--- src/rtl/rega_pkg.sv ---
// Shared types and default timing for the irrigation sequencer.
// Timing defaults assume a 50 MHz system clock.
package rega_pkg;

    localparam int STATE_CODE_W = 3;

    typedef enum logic [STATE_CODE_W-1:0] {
        ST_IDLE     = 3'd0,
        ST_SPRINKLE = 3'd1,
        ST_DRIP     = 3'd2,
        ST_COOLDOWN = 3'd3,
        ST_FAULT    = 3'd4
    } state_e;

    localparam logic [15:0] DEF_DEBOUNCE_CYCLES = 16'd50000;
    localparam logic [31:0] DEF_MIN_ON_CYCLES   = 32'd3000000;
    localparam logic [31:0] DEF_MAX_ON_CYCLES   = 32'd30000000;
    localparam logic [31:0] DEF_COOLDOWN_CYCLES = 32'd6000000;

    function automatic logic [31:0] sat_inc(input logic [31:0] v);
        return (v == 32'hFFFF_FFFF) ? v : v + 32'd1;
    endfunction

endpackage

--- src/rtl/sensor_debounce.sv ---
// Two-flop synchronizer followed by a stable-count debouncer.
// The output moves only after the synced input differs for DEBOUNCE_CYCLES edges.
module sensor_debounce
    import rega_pkg::*;
#(
    parameter logic [15:0] DEBOUNCE_CYCLES = DEF_DEBOUNCE_CYCLES
) (
    input  logic clk,
    input  logic rst,
    input  logic din,
    output logic dout
);

    logic        s1;
    logic        s2;
    logic [15:0] cnt;

    always_ff @(posedge clk or posedge rst) begin
        if (rst) begin
            s1   <= 1'b0;
            s2   <= 1'b0;
            cnt  <= 16'd0;
            dout <= 1'b0;
        end else begin
            s1 <= din;
            s2 <= s1;
            if (s2 == dout) begin
                cnt <= 16'd0;
            end else if (cnt >= DEBOUNCE_CYCLES - 16'd1) begin
                dout <= s2;
                cnt  <= 16'd0;
            end else begin
                cnt <= cnt + 16'd1;
            end
        end
    end

endmodule

--- src/rtl/irrigation_sequencer.sv ---
// Watering sequencer: filtered sensors, refill hysteresis, alarm,
// and the IDLE/SPRINKLE/DRIP/COOLDOWN/FAULT state machine.
module irrigation_sequencer
    import rega_pkg::*;
#(
    parameter logic [15:0] DEBOUNCE_CYCLES = DEF_DEBOUNCE_CYCLES,
    parameter logic [31:0] MIN_ON_CYCLES   = DEF_MIN_ON_CYCLES,
    parameter logic [31:0] MAX_ON_CYCLES   = DEF_MAX_ON_CYCLES,
    parameter logic [31:0] COOLDOWN_CYCLES = DEF_COOLDOWN_CYCLES
) (
    input  logic                    clk,
    input  logic                    rst,
    input  logic                    h,
    input  logic                    m,
    input  logic                    l,
    input  logic                    us,
    input  logic                    ua,
    input  logic                    t,
    output logic                    bs,
    output logic                    vs,
    output logic                    ve,
    output logic                    al,
    output logic [STATE_CODE_W-1:0] state_code,
    output logic                    err
);

    logic [5:0] raw;
    logic [5:0] filt;
    logic       fh, fm, fl, fus, fua, ft;
    logic       err_c;
    logic       crit;
    state_e     state;
    logic [31:0] cnt;

    assign raw = {h, m, l, us, ua, t};

    for (genvar i = 0; i < 6; i++) begin : g_deb
        sensor_debounce #(
            .DEBOUNCE_CYCLES(DEBOUNCE_CYCLES)
        ) u_deb (
            .clk (clk),
            .rst (rst),
            .din (raw[i]),
            .dout(filt[i])
        );
    end

    assign {fh, fm, fl, fus, fua, ft} = filt;

    assign err_c = (fh & ~fm) | (fm & ~fl);
    assign crit  = ~fl & ~err_c;
    assign err   = err_c;

    always_ff @(posedge clk or posedge rst) begin
        if (rst) begin
            ve <= 1'b0;
            al <= 1'b0;
        end else begin
            al <= err_c | crit;
            if (err_c)    ve <= 1'b0;
            else if (!fm) ve <= 1'b1;
            else if (fh)  ve <= 1'b0;
        end
    end

    always_ff @(posedge clk or posedge rst) begin
        if (rst) begin
            state      <= ST_IDLE;
            cnt        <= 32'd0;
            bs         <= 1'b0;
            vs         <= 1'b0;
            state_code <= '0;
        end else begin
            bs         <= (state == ST_SPRINKLE);
            vs         <= (state == ST_DRIP);
            state_code <= state;
            unique case (state)
                ST_IDLE: begin
                    cnt <= 32'd0;
                    if (err_c) begin
                        state <= ST_FAULT;
                    end else if (fus && fm) begin
                        state <= (fua || ft) ? ST_DRIP : ST_SPRINKLE;
                    end
                end
                ST_SPRINKLE, ST_DRIP: begin
                    if (err_c) begin
                        state <= ST_FAULT;
                        cnt   <= 32'd0;
                    end else if (!fl
                              || cnt == MAX_ON_CYCLES - 32'd1
                              || (!fus && cnt >= MIN_ON_CYCLES - 32'd1)) begin
                        state <= ST_COOLDOWN;
                        cnt   <= 32'd0;
                    end else begin
                        cnt <= sat_inc(cnt);
                    end
                end
                ST_COOLDOWN: begin
                    if (err_c) begin
                        state <= ST_FAULT;
                        cnt   <= 32'd0;
                    end else if (cnt >= COOLDOWN_CYCLES - 32'd1) begin
                        state <= ST_IDLE;
                        cnt   <= 32'd0;
                    end else begin
                        cnt <= sat_inc(cnt);
                    end
                end
                ST_FAULT: begin
                    // counter tracks consecutive healthy cycles before release
                    if (err_c || !fl) begin
                        cnt <= 32'd0;
                    end else if (cnt >= {16'd0, DEBOUNCE_CYCLES} - 32'd1) begin
                        state <= ST_COOLDOWN;
                        cnt   <= 32'd0;
                    end else begin
                        cnt <= sat_inc(cnt);
                    end
                end
                default: begin
                    state <= ST_IDLE;
                    cnt   <= 32'd0;
                end
            endcase
        end
    end

endmodule
--- config.mk ---
export PLATFORM = asap7
export DESIGN_NAME = irrigation_sequencer
export DESIGN_NICKNAME = d
export VERILOG_FILES = /design/src/rtl/rega_pkg.sv /design/src/rtl/sensor_debounce.sv /design/src/rtl/irrigation_sequencer.sv
export SDC_FILE = /design/constraint.sdc
export NUM_CORES = 1
export LEC_CHECK = 0
export BUFFER_PORTS_ARGS = -buffer_cell BUFx4_ASAP7_75t_R
export CAP_MARGIN = 10
export CORE_AREA = 1.2 1.2 14.8 18.3
export CORNER = TC
export DETAILED_ROUTE_END_ITERATION = 12
export DIE_AREA = 0 0 16 19.5
export PLACE_DENSITY = 0.72
export SLEW_MARGIN = 40
export SYNTH_ARGS = -nofsm -noshare
export SYNTH_HDL_FRONTEND = slang
export SYNTH_SLANG_ARGS = --single-unit
--- constraint.sdc ---
# times in ps, capacitances in fF
create_clock -name clk -period 1310 [get_ports clk]
set_clock_uncertainty 10 [all_clocks]
set_input_delay 0 -clock clk [delete_from_list [all_inputs] [get_ports clk]]
set_output_delay 0 -clock clk [all_outputs]
set_load 2 [all_outputs]
* Yosys cells after proc, flatten, opt, wreduce, memory -nomap -nowiden *
Cells that the tools add are included.

word-level totals
  flip-flop bits (word level) = 156
  input bits = 8
  output and inout bits = 8
  logic and storage cells = 129

operators by class
  add/sub/neg operators = 7
  order comparisons = 9
  equality and inequality tests = 18
  mux-type cells = 33
  bitwise operators = 14
  reductions and logical operators = 17

operators with widths
  kind                     number
  $mux W32                 7
  $mux W16                 12
  $add A16 B1 Y16 const B  6
  $ge A16 B16 Y1 const B   6
  $pmux W32 S3             1
  $add A32 B1 Y32 const B  1
  $eq A32 B25 Y1 const B   1
  $eq A32 B32 Y1 const B   1
  $ge A32 B16 Y1 const B   1
  $ge A32 B22 Y1 const B   1
  $ge A32 B23 Y1 const B   1
  $mux W3                  8
  $pmux W3 S4              1
  $reduce_and A2 Y1        6
  $ne A3 B3 Y1 const B     3
  $not A1 Y1               9
  $eq A1 B1 Y1             6
  $eq A3 B2 Y1 const B     2
  $reduce_and A5 Y1        1
  $logic_or A1 B1 Y1       4
  $ne A2 B2 Y1 const B     2
  $and A1 B1 Y1            3
  $eq A3 B1 Y1 const B     1
  $eq A3 B3 Y1 const B     1
  other kinds (8)          13

* Logic depth before layout (Yosys ltp) *
Gate-level depths: netlist of the first run.

  depth after elaboration = 6
  depth in mapped cells = 9
  gate-level depth less buffers = 7

* By module *
From an unflattened synthesis of the first run, not the netlist that was laid out.

second synthesis, totals
  cells, all modules = 783
  area, all modules = 123.391 µm²

by module, submodules not included
  module                instances  cells each  area an instance (µm²)  seq. area each (µm²)
  sensor_debounce       6          85          14.230                  7.203
  irrigation_sequencer  1          273         38.010                  15.921

* Worst setup path before layout of the first run *
OpenSTA, ideal clock, no wires.

  path kind = reg-to-reg
  start point = reg cnt[14]
  end point = reg cnt[29]
  library setup time = 18.8 ps
  data arrival time = 344.8 ps
  data required time = 1,281.2 ps
  setup slack = 936.5 ps
  cell stages (with the launch flop) = 7
  path buffers = 0
  clock period less this slack = 373.5 ps
  cell sequence = DFFASRHQNx1 -> OR4x1 -> OR4x1 -> OR5x1 -> OR4x1 -> XOR2x2 -> AND2x2

on the way
  word-level cells in the longest chain between the ends = 6
  elaborated cells between the ends (all ways) = 17
  those cells by class = 1 x add/sub; 3 x order compare; 2 x eq/ne; 8 x mux; 3 x reduce/logical

RTL lines
  item                                                       RTL line                                                source
  start, declared                                            irrigation_sequencer.sv:33                              logic [31:0] cnt;
  start signal, assigned                                     irrigation_sequencer.sv:96                              cnt <= sat_inc(cnt);
  start signal, assigned                                     irrigation_sequencer.sv:107                             cnt <= sat_inc(cnt);
  start signal, assigned                                     irrigation_sequencer.sv:118                             cnt <= sat_inc(cnt);
  $ge A32 B22 Y1 or $eq A32 B25 Y1 (tied branches)           irrigation_sequencer.sv:92, irrigation_sequencer.sv:91
  $logic_and A1 B1 Y1 or $logic_or A1 B1 Y1 (tied branches)  irrigation_sequencer.sv:92, irrigation_sequencer.sv:91
  $logic_or A1 B1 Y1                                         irrigation_sequencer.sv:92                              || (!fus && cnt >= MIN_ON_CYCLES - 32'd1)) begin
  $mux W32                                                   irrigation_sequencer.sv:90                              end else if (!fl
  $mux W32                                                   irrigation_sequencer.sv:87                              if (err_c) begin
  $pmux W32 S3 *                                             irrigation_sequencer.sv:77                              unique case (state)

Mark *: on every way between the ends. The rest lies on a longest branch, timed or not.
A chain may end at the register's enable or synchronous reset.

* Worst setup path in the final report of the first run *
  start point = reg cnt[0]
  end point = reg cnt[13]

Same word-level chain as after synthesis.

==> results.md, run 1 <==
- Result of the run: finished, final reports clean
- Height of the die: 19.5 um
- Class of the tightest hold or removal check: input port to flip-flop
- Combined flip-flop and latch cell area: 59.1 sq um
- Avg Vias per Cell: between 6 and 7
- CP max FO: 11
- Count of distinct cell types in the synthesized netlist: 31
- Maximum clock frequency: 2250 MHz
- Total half-perimeter wirelength after legalization and detailed placement: 1230 um
- Crit path DAT: 511 ps
- Post-route clock period utilization: 33.9%
- Longest Clk Path Bufs: 2
- Number of iterations in the first detailed-routing pass: 4
- Standard cell with the maximum stage delay on the critical path: DFFASRHQNx1
- Worst-Margin Slew: 135 ps
- Post-synthesis area per instance: 0.154 sq um
- Count of buffer and inverter cells on the critical path: 2
- GRT Util Overall: 7.12%
- Worst setup EP type: flip-flop
- Data required time of the critical path: 1376 ps
- Clock sink count: 156
- Clock latency at the later pin of the worst-skew pair: 85 ps
- Main flop type after synthesis: DFFASRHQNx1
- Multi-input gate area in the final layout: 49.9 sq um
- FF+latch count, synth: 156
- Clock buffers created by TritonCTS: 17
- Post-place instance area: 124 sq um
- Family with the most delay on the worst path: simple AND/OR/NAND/NOR gates
- Floorplan core area: 227 sq um
- Final RePlAce weighted congestion: around 0.6
- Area of the mapped netlist: 113 sq um
- Critical path startpoint category: flip-flop
- Cell type with the highest aggregate area in the netlist: DFFASRHQNx1
- Warnings, synthesis: 1
- Non-Filler Cell Area, Final: between 100 and 150 sq um
- Worst hold margin: approximately 14 ps
- Vias after detailed routing: 7392
- Leakage power of the design: 94.4 nW
- First-iteration detailed-routing DRC count: 247
- Final setup slack of the worst path: about 870 ps
- Port Buffers: 15
- PnR Total Power: 223 uW
- Fraction of the yosys area taken by sequential cells: 52.5%
- Die Area: 312 sq um
- Filler cell count: between 1k and 1.5k
- Worst-case setup slack after placement: slightly below 900 ps
- Slowest Stage Delay on Critical Path: 75 ps
- Fraction of synthesized cell area taken by the top area cell type: 52.5%
- Setup repair after global routing missed its margin: no
- Total power per unit cell area: 1680 nW/um^2
- WL per Instance: approximately 1.7 um
- Maximum Capacitance Violations: 0
- Via count of the first global-routing pass: between 6k and 7k
- Peak supply drop: roughly 990 uV
- Final max-slew violation count: 0
- First-pass GRT wire length: 3040 um
- Width of the die: roughly 16 um
- Fin. Hold Viols: 0
- Synthesized instance count: between 700 and 800
- Final layout net count: 950
- Crit path kind: flip-flop to flip-flop
- Top post-synthesis cells by area: DFFASRHQNx1, AND3x1, NAND2x1
- Largest net degree at the start of global routing: 39
- Maximum level of the CTS H-tree: 4
- GRT overflow: 0
- Root Buffer Master: BUFx4
- Final setup violating endpoints: 0
- Setup TNS: 0 ps
- Clock slew at the register clock pins of the worst setup and hold paths: approximately 17 ps
- Number of routed nets with antenna violations: 0
- Post-route DRC: 0
- Antenna diodes: 0
- Ratio of cells with drive above 1 in the final layout: 23.6%
- Area growth, synth to finish: 17.5%
- Starting density of the core: 49.7%
- Cell breakdown of the critical path: OR4x1 > OR3x1 > OR5x1 > AND4x2 > OR3x1 > BUFx6f > BUFx6f > OA211x2
- Wire length reported by the detailed router: ~1800 um
- TritonCTS clock tree: built
- Number of placement rows: 62
- Worst slew slack as a fraction of its limit: between 50 and 60%
- Post-CTS setup-driven buffer insertion count: 0
- Boundary Pins: 16
- Ys async rst share: 100%
- Crit path time final: ~440 ps
-- tightest hold or removal path, cell delays in order --
cell   delay, ps
BUFx2         15
BUFx2         17
BUFx2         17
BUFx4         24
BUFx2         18
BUFx2         17
BUFx2         17
-- state kept, by name, indices dropped and copies added, names as in the netlist, 3 cells and up --
signal	cells
cnt	32
g_deb.u_deb.cnt	96
g_deb.u_deb.dout	6
g_deb.u_deb.s1	6
g_deb.u_deb.s2	6
state	3
state_code	3
-- layout make-up --
class                      instances  area share [%]
clock buffer                      18            2.67
clock inverter                    14            1.34
inverter                          36            1.23
multi-input combinational        512            37.7
sequential                       156            44.6
tap                              124            2.73
tie                              156            5.15
timing repair buffer              63            4.58
-- per-stage QoR --
stage	std cells	util, %
after floorplan	886	-
after global placement	1000	54.1
after detailed placement	1006	54.7
after CTS	1079	58.4
after global routing	1079	58.4
final	1079	58.4
-- cell families after synthesis --
| logic type | Yosys count | synth area share (%) |
|---|---|---|
| simple gates | 410 | 33.4 |
| other cells | 1 | 0.0388 |
| compound gates | 73 | 6.80 |
| flops | 156 | 52.5 |
| xor+xnor | 29 | 4.13 |
| buf+inv | 62 | 3.22 |
-- path summary, 6_finish.rpt --
kind | from | endpoint | slack (ps) | cells past startpoint
setup reg to reg | cnt[0]$_DFF_PP0_ | cnt[13]$_DFF_PP0_ | 866 | 8
hold / removal | h | g_deb[5].u_deb.s1$_DFF_PP0_ | 14 | 7
hold reg to reg | g_deb[2].u_deb.s1$_DFF_PP0_ | g_deb[2].u_deb.s2$_DFF_PP0_ | 34 | 1
min in group asynchronous | rst | g_deb[3].u_deb.cnt[5]$_DFF_PP0_ | 19 | 7
setup / recovery | cnt[0]$_DFF_PP0_ | cnt[13]$_DFF_PP0_ | 866 | 8
max in group asynchronous | rst | cnt[9]$_DFF_PP0_ | 1062 | 11
-- where the power goes --
| group | switching [mW] | total (mW) | leakage, nW | internal (mW) |
|---|---|---|---|---|
| combinational | 0.00905 | 0.0151 | 64.7 | 0.00602 |
| clock | 0.0600 | 0.122 | 6.93 | 0.0619 |
| sequential | 0.00243 | 0.0858 | 22.7 | 0.0833 |
| total | 0.0715 | 0.223 | 94.4 | 0.151 |
-- Yosys cell counts, types with 2 or more instances --
cell type,n
AND3x1,116
OR3x1,43
OA211x2,5
OR2x2,43
OA21x2,13
INVx1,35
XNOR2x2,4
BUFx2,22
AND4x1,15
XOR2x2,25
NOR3x1,3
AOI21x1,2
NOR2x1,12
NAND2x1,88
AO21x1,28
DFFASRHQNx1,156
OR4x1,22
OR5x1,26
OAI21x1,23
AND2x2,35
BUFx3,2
AND5x1,4
-- per-layer routing --
layer  wire length [um]  global-route usage [%]  vias up
M1                    -                       -     2817
M2                  680                    15.9     4240
M3                  951                    15.0      297
M4                  108                    1.75       38
M5                   41                    2.14        0
M6                    0                       0        0
M7                    0                       0        -
-- cells in the final DEF, fill, tap and decap left out, drive strengths merged --
cell type / instances
OA21: 13
DFFASRHQN: 156
AND2: 35
OR4: 22
INV: 48
BUF: 81
OR2: 43
OA211: 5
NOR3: 3
TIEHI: 156
NAND2: 88
OR5: 26
OR3: 43
OAI21: 23
CKINVDC: 2
AOI21: 2
XNOR2: 4
AOI211: 1
AO21: 28
XOR2: 25
AND5: 4
NOR2: 12
AND3: 117
NAND3: 1
OA31: 1
AND4: 16
-- what timing repair did --
item | CTS | global route
hold endpoints to repair | 97 | 0
resized for setup | 0 | 0
hold buffers | 41 | 0
No activity file was read; power rests on OpenSTA's default activity.
==> run 2, diff against run 1 <==
- clock period: 1310 -> 430 ps (I/O delays scaled with it)
==> results.md, run 2 (synthesis results as in run 1) <==
- Leakage power of the design: 94.9 nW (was 94.4 nW)
- Maximum Capacitance Violations: 0 (unchanged)
- Flip-flop count of the largest register, all copies and words added: 96 (unchanged)
- WL per Instance: 1.65 um (about the same)
- Maximum clock frequency: 2460 MHz (was 2250 MHz)
- Data required time of the critical path: 496 ps (was 1376 ps)
- Switching share of power: 28.2% (was 32.1%)
- Crit path DAT: 473 ps (was 511 ps)
- Power share of the clock group: 54.5% (was 54.7%)
- Starting density of the core: 49.7% (unchanged)
- Clock latency at the later pin of the worst-skew pair: 85 ps (about the same)
- Commonest non-fill, non-tap cells in the layout: DFFASRHQNx1, TIEHIx1, AND3x1 (unchanged)
- Post-route DRC: 0 (unchanged)
- Clock sink count: 156 (unchanged)
- Final standard cell utilization of the core: 58.2% (was 58.4%)
- Peak supply drop: 2160 uV (was 990 uV)
- Wire length on M2: 680 um (unchanged)
- Boundary Pins: 16 (unchanged)
- Root Buffer Master: BUFx4 (unchanged)
- Via count of the first global-routing pass: 6896 (was 6651)
- Critical path startpoint category: flip-flop (unchanged)
- Final RePlAce weighted congestion: 0.559 (was 0.584)
- Result of the run: finished, final reports clean (unchanged)
- Worst slew slack as a fraction of its limit: 45.7% (was 57.7%)
- Slowest Stage Delay on Critical Path: 72 ps (was 75 ps)
- Non-filler instance count after layout: 1086 (was 1079)
- Class of the tightest hold or removal check: input port to async pin (was input port to flip-flop)
- Switching power: 189 uW (was 71.5 uW)
- CP max FO: 12 (was 11)
- TritonCTS clock tree: built (unchanged)
- Avg Vias per Cell: 6.76 (was 6.85)
- Placed cell count: 1015 (was 1006)
- Setup TNS: 0 ps (unchanged)
- Number of routed nets with antenna violations: 0 (unchanged)
- Multi-input gate area in the final layout: 49.9 sq um (unchanged)
- Cell breakdown of the critical path: OR4x1 > OR3x1 > OR5x1 > AND4x2 > OR3x1 > BUFx3 > AND2x2 (was OR4x1 > OR3x1 > OR5x1 > AND4x2 > OR3x1 > BUFx6f > BUFx6f > OA211x2)
- Width of the die: 16 um (unchanged)
- Detailed-routed wire length on M3: 977 um (was 951 um)
- Die Area: 312 sq um (unchanged)
- Largest registers: g_deb.u_deb.cnt x96, cnt x32 (unchanged)
- Final max-slew violation count: 0 (unchanged)
- First-iteration detailed-routing DRC count: 184 (was 247)
- Fin. Hold Viols: 0 (unchanged)
- Gates resized, CTS repair: 0 (unchanged)
- GRT overflow: 0 (unchanged)
- Crit path time final: 407 ps (was 444 ps)
- Final layout net count: 959 (was 950)
- First-pass GRT wire length: 3050 um (was 3040 um)
- Number of iterations in the first detailed-routing pass: 4 (unchanged)
- Worst-Margin Slew: 174 ps (was 135 ps)
- Combinational Power Share: 6.6% (was 6.8%)
- Total half-perimeter wirelength after legalization and detailed placement: 1200 um (was 1230 um)
- Vias after detailed routing: 7340 (was 7392)
- Antenna diodes: 0 (unchanged)
- Total power per unit cell area: 5080 nW/um^2 (was 1680 nW/um^2)
- Clock buffers created by TritonCTS: 17 (unchanged)
- Crit path kind: flip-flop to flip-flop (unchanged)
- Maximum level of the CTS H-tree: 4 (unchanged)
- Filler cell count: 1234 (was 1188)
- Setup repair after global routing missed its margin: no (unchanged)
- Height of the die: 19.5 um (unchanged)
- Cell with the most instances on the worst path: OR3x1
- Sequential group share of total power: 38.9% (was 38.5%)
- Longest Clk Path Bufs: 2 (unchanged)
- Ratio of cells with drive above 1 in the final layout: 24.1% (was 23.6%)
- Port Buffers: 15 (unchanged)
- Worst setup EP type: flip-flop (unchanged)
- Area growth, synth to finish: 17.1% (was 17.5%)
- Final setup violating endpoints: 0 (unchanged)
- WL M4: 103 um (was 108 um)
- Clock slew at the register clock pins of the worst setup and hold paths: 15 ps (was 17 ps)
- Standard cell with the maximum stage delay on the critical path: DFFASRHQNx1 (unchanged)
- Internal Power: 482 uW (was 151 uW)
- Worst hold margin: 12.8 ps (was 14.4 ps)
- Largest net degree at the start of global routing: 59 (was 39)
- Wire length reported by the detailed router: 1800 um (was 1780 um)
- Post-route clock period utilization: 94.5% (was 33.9%)
- Combined flip-flop and latch cell area: 59.1 sq um (unchanged)
- Floorplan core area: 227 sq um (unchanged)
- GRT Util Overall: 7.19% (was 7.12%)
- PnR Total Power: 671 uW (was 223 uW)
- Number of placement rows: 62 (unchanged)
- Top reg by flops: g_deb.u_deb.cnt (unchanged)
==> run 2: cell types whose count changed in the layout (fill, tap and decap cells not counted), sizes merged <==
cell and delta:
BUF +16, CKINVDC -2, INV -7
==> run 2: path summary, 6_finish.rpt <==
| check | start | to | slack, ps | depth (start not counted) |
|---|---|---|---|---|
| worst max-delay path | cnt[1]$_DFF_PP0_ | cnt[9]$_DFF_PP0_ | 23 | 7 |
| worst min-delay path | rst | g_deb[5].u_deb.cnt[0]$_DFF_PP0_ | 13 | 7 |
| worst max register to register | cnt[1]$_DFF_PP0_ | cnt[9]$_DFF_PP0_ | 23 | 7 |
| worst min register to register | g_deb[2].u_deb.s1$_DFF_PP0_ | g_deb[2].u_deb.s2$_DFF_PP0_ | 33 | 1 |
| max in group asynchronous | rst | g_deb[3].u_deb.cnt[1]$_DFF_PP0_ | 318 | 7 |
| min in group clk | t | g_deb[0].u_deb.s1$_DFF_PP0_ | 17 | 7 |
==> run 2: layer usage <==
metal / global-route usage (%) / share of wire [%] / up-vias
M1: - / - / 2833
M2: 15.4 / 38 / 4201
M3: 15.6 / 54 / 274
M4: 1.77 / 5.7 / 32
M5: 2.14 / 1.9 / 0
M6: 0 / 0 / 0
M7: 0 / 0 / -
==> run 2: timing repair <==
| action | CTS | global route |
|---|---|---|
| hold buffers | 41 | 0 |
| setup buffers | 0 | 0 |
| endpoints found under the hold margin | 64 | 0 |
==> run 2: area by class of cell <==
cell class,instances,share of cell area (%)
tie cells,156,5.17
multi-input cells,512,37.8
well taps,124,2.74
flip-flops and latches,156,44.8
repair buffers,72,4.63
clock buffers,25,3.35
inverters,36,1.24
clock inverters,5,0.298
==> run 2: critical path: cells and delay by family, from the launching register on <==
kind                   cells  cell delay (ps)
flip-flops                 1               72
buffers and inverters      1               42
AND/OR/NAND/NOR            6              270
==> run 2: through the flow <==
step | setup slack, ps | cell area, sq um
after global routing | 14.7 | 132
after global placement | 31.7 | 124
final | 23.5 | 132
after detailed placement | 30.8 | 124
after floorplan | 56.5 | 120
after CTS | 24.1 | 132
==> run 2: power by group through the flow <==
stage	clock (mW)	sequential, mW	combinational, mW
finish	0.366	0.261	0.0443
global route	0.385	0.261	0.0477
CTS	0.371	0.261	0.0438
detailed placement	0	0.267	0.0376
global placement	0	0.267	0.0374
floorplan	0	0.267	0.0319
==> run 3, diff against run 2 <==
- CTS_BUF_LIST: not set -> BUFx16f_ASAP7_75t_R
==> results.md, run 3 (synthesis results as in run 1) <==
- Result of the run: finished, final reports clean (unchanged)
- Avg Vias per Cell: 6.80 (was 6.76)
- Post-route DRC: 0 (unchanged)
- Maximum Capacitance Violations: 0 (unchanged)
- Final max-slew violation count: 0 (unchanged)
- Area growth, synth to finish: 17.4% (was 17.1%)
- Top reg by flops: g_deb.u_deb.cnt (unchanged)
- Number of routed nets with antenna violations: 0 (unchanged)
- Gates resized, CTS repair: 0 (unchanged)
- Clock latency at the later pin of the worst-skew pair: 60 ps (was 85 ps)
- WL M4: 104 um (was 103 um)
- Flip-flop count of the largest register, all copies and words added: 96 (unchanged)
- Maximum clock frequency: 2470 MHz (was 2460 MHz)
- Root Buffer Master: BUFx16f (was BUFx4)
- CP max FO: 12 (unchanged)
- Crit path DAT: 444 ps (was 473 ps)
- Detailed-routed wire length on M3: 965 um (was 977 um)
- Die Area: 312 sq um (unchanged)
- Total half-perimeter wirelength after legalization and detailed placement: 1200 um (unchanged)
- Worst setup EP type: flip-flop (unchanged)
- Post-place instance area: 124 sq um (unchanged)
- Largest registers: g_deb.u_deb.cnt x96, cnt x32 (unchanged)
- Fin. Hold Viols: 0 (unchanged)
- Maximum level of the CTS H-tree: 4 (unchanged)
- Antenna diodes: 0 (unchanged)
- Starting density of the core: 49.7% (unchanged)
- Boundary Pins: 16 (unchanged)
- Total power per unit cell area: 5730 nW/um^2 (was 5080 nW/um^2)
- Final layout net count: 944 (was 959)
- Clock sink count: 156 (unchanged)
- Largest net degree at the start of global routing: 61 (was 59)
- Class of the tightest hold or removal check: input port to async pin (unchanged)
- Commonest non-fill, non-tap cells in the layout: DFFASRHQNx1, TIEHIx1, AND3x1 (unchanged)
- TritonCTS clock tree: built (unchanged)
- WL per Instance: 1.65 um (about the same)
- Worst-Margin Slew: 145 ps (was 174 ps)
- Ratio of cells with drive above 1 in the final layout: 22.5% (was 24.1%)
- Setup repair after global routing missed its margin: no (unchanged)
- Vias after detailed routing: 7287 (was 7340)
- Wire length reported by the detailed router: 1770 um (was 1800 um)
- Non-Filler Cell Area, Final: 132 sq um (about the same)
- Longest Clk Path Bufs: 2 (unchanged)
- Width of the die: 16 um (unchanged)
- Crit path time final: 404 ps (was 407 ps)
- Via count of the first global-routing pass: 6789 (was 6896)
- Height of the die: 19.5 um (unchanged)
- Non-filler instance count after layout: 1071 (was 1086)
- Number of iterations in the first detailed-routing pass: 3 (was 4)
- Final setup violating endpoints: 0 (unchanged)
- Clock slew at the register clock pins of the worst setup and hold paths: 11 ps (was 15 ps)
- Number of placement rows: 62 (unchanged)
- Final RePlAce weighted congestion: 0.559 (unchanged)
- Critical register-to-register path startpoint: cnt[1]$_DFF_PP0_ (unchanged)
- Setup TNS: 0 ps (unchanged)
- GRT overflow: 0 (unchanged)
- Placed cell count: 1015 (unchanged)
- GRT Util Overall: 7.05% (was 7.19%)
- Clock buffers created by TritonCTS: 17 (unchanged)
- Data required time of the critical path: 470 ps (was 496 ps)
- Floorplan core area: 227 sq um (unchanged)
- Reg2Reg Depth: 7 (unchanged)
- First-iteration detailed-routing DRC count: 161 (was 184)
- PnR Total Power: 759 uW (was 671 uW)
- Leakage power of the design: 96.4 nW (was 94.9 nW)
- Crit path kind: flip-flop to flip-flop (unchanged)
- Peak supply drop: 3560 uV (was 2160 uV)
- First-pass GRT wire length: 3000 um (was 3050 um)
- Final standard cell utilization of the core: 58.4% (was 58.2%)
- Worst slew slack as a fraction of its limit: 54.8% (was 45.7%)
- Wire length on M2: 668 um (was 680 um)
- R2R Setup Slk: 26 ps (was 23 ps)
- Post-route clock period utilization: 94.0% (was 94.5%)
- Top Metal Used: M5 (unchanged)
- Reg-to-Reg End: cnt[9]$_DFF_PP0_ (unchanged)
- Critical path startpoint category: flip-flop (unchanged)
- Port Buffers: 15 (unchanged)
-- run 3: changes by cell type in the layout (fill, tap and decap cells not counted), sizes merged --
cell | before | now
BUF | 97 | 74
INV | 41 | 49
-- run 3: metal layers --
metal | vias to the layer above | GRT usage, %
M1 | 2803 | -
M2 | 4178 | 15.1
M3 | 280 | 15.3
M4 | 26 | 1.83
M5 | 0 | 2.05
M6 | 0 | 0
M7 | - | 0
-- run 3: area by class of cell --
cell class              instances  area (sq um)
clock buffers                  17          5.45
clock inverters                13         0.802
fillers                      1224          94.5
inverters                      36          1.63
multi-input cells             512          49.9
flip-flops and latches        156          59.1
well taps                     124          3.62
tie cells                     156          6.82
repair buffers                 57          5.00
-- run 3: critical path, stage by stage, from the launching register on --
cell and delay [ps]:
DFFASRHQNx1 71, OR4x1 67, OR3x1 43, OR5x1 47, AND4x2 28, OR3x1 59, BUFx3 42, AND2x2 25
-- run 3: stage by stage --
stage / hold slack, ps / setup slack (ps)
after floorplan: -20.4 / 56.5
after global placement: 2.53 / 31.7
after detailed placement: 2.56 / 30.8
after CTS: 2.26 / 24.3
after global routing: 5.32 / 15.0
final: 1.72 / 25.7
-- run 3: worst max path at each step --
stage	startpoint	to	cells after the start
after floorplan	cnt[14]$_DFF_PP0_	cnt[29]$_DFF_PP0_	6
after global placement	cnt[1]$_DFF_PP0_	cnt[12]$_DFF_PP0_	7
after detailed placement	cnt[1]$_DFF_PP0_	cnt[8]$_DFF_PP0_	7
after CTS	cnt[1]$_DFF_PP0_	cnt[9]$_DFF_PP0_	7
after global routing	cnt[1]$_DFF_PP0_	cnt[12]$_DFF_PP0_	7
final	cnt[1]$_DFF_PP0_	cnt[9]$_DFF_PP0_	7
-- run 3: where the power goes --
part	total [mW]	internal (mW)	switching [mW]
Clock	0.455	0.278	0.177
Combinational	0.0419	0.0147	0.0272
Sequential	0.262	0.256	0.00691
-- run 3: repair_timing --
action,4_1_cts,5_1_grt
hold buffers,26,0
setup buffers,0,0
endpoints found under the hold margin,64,0
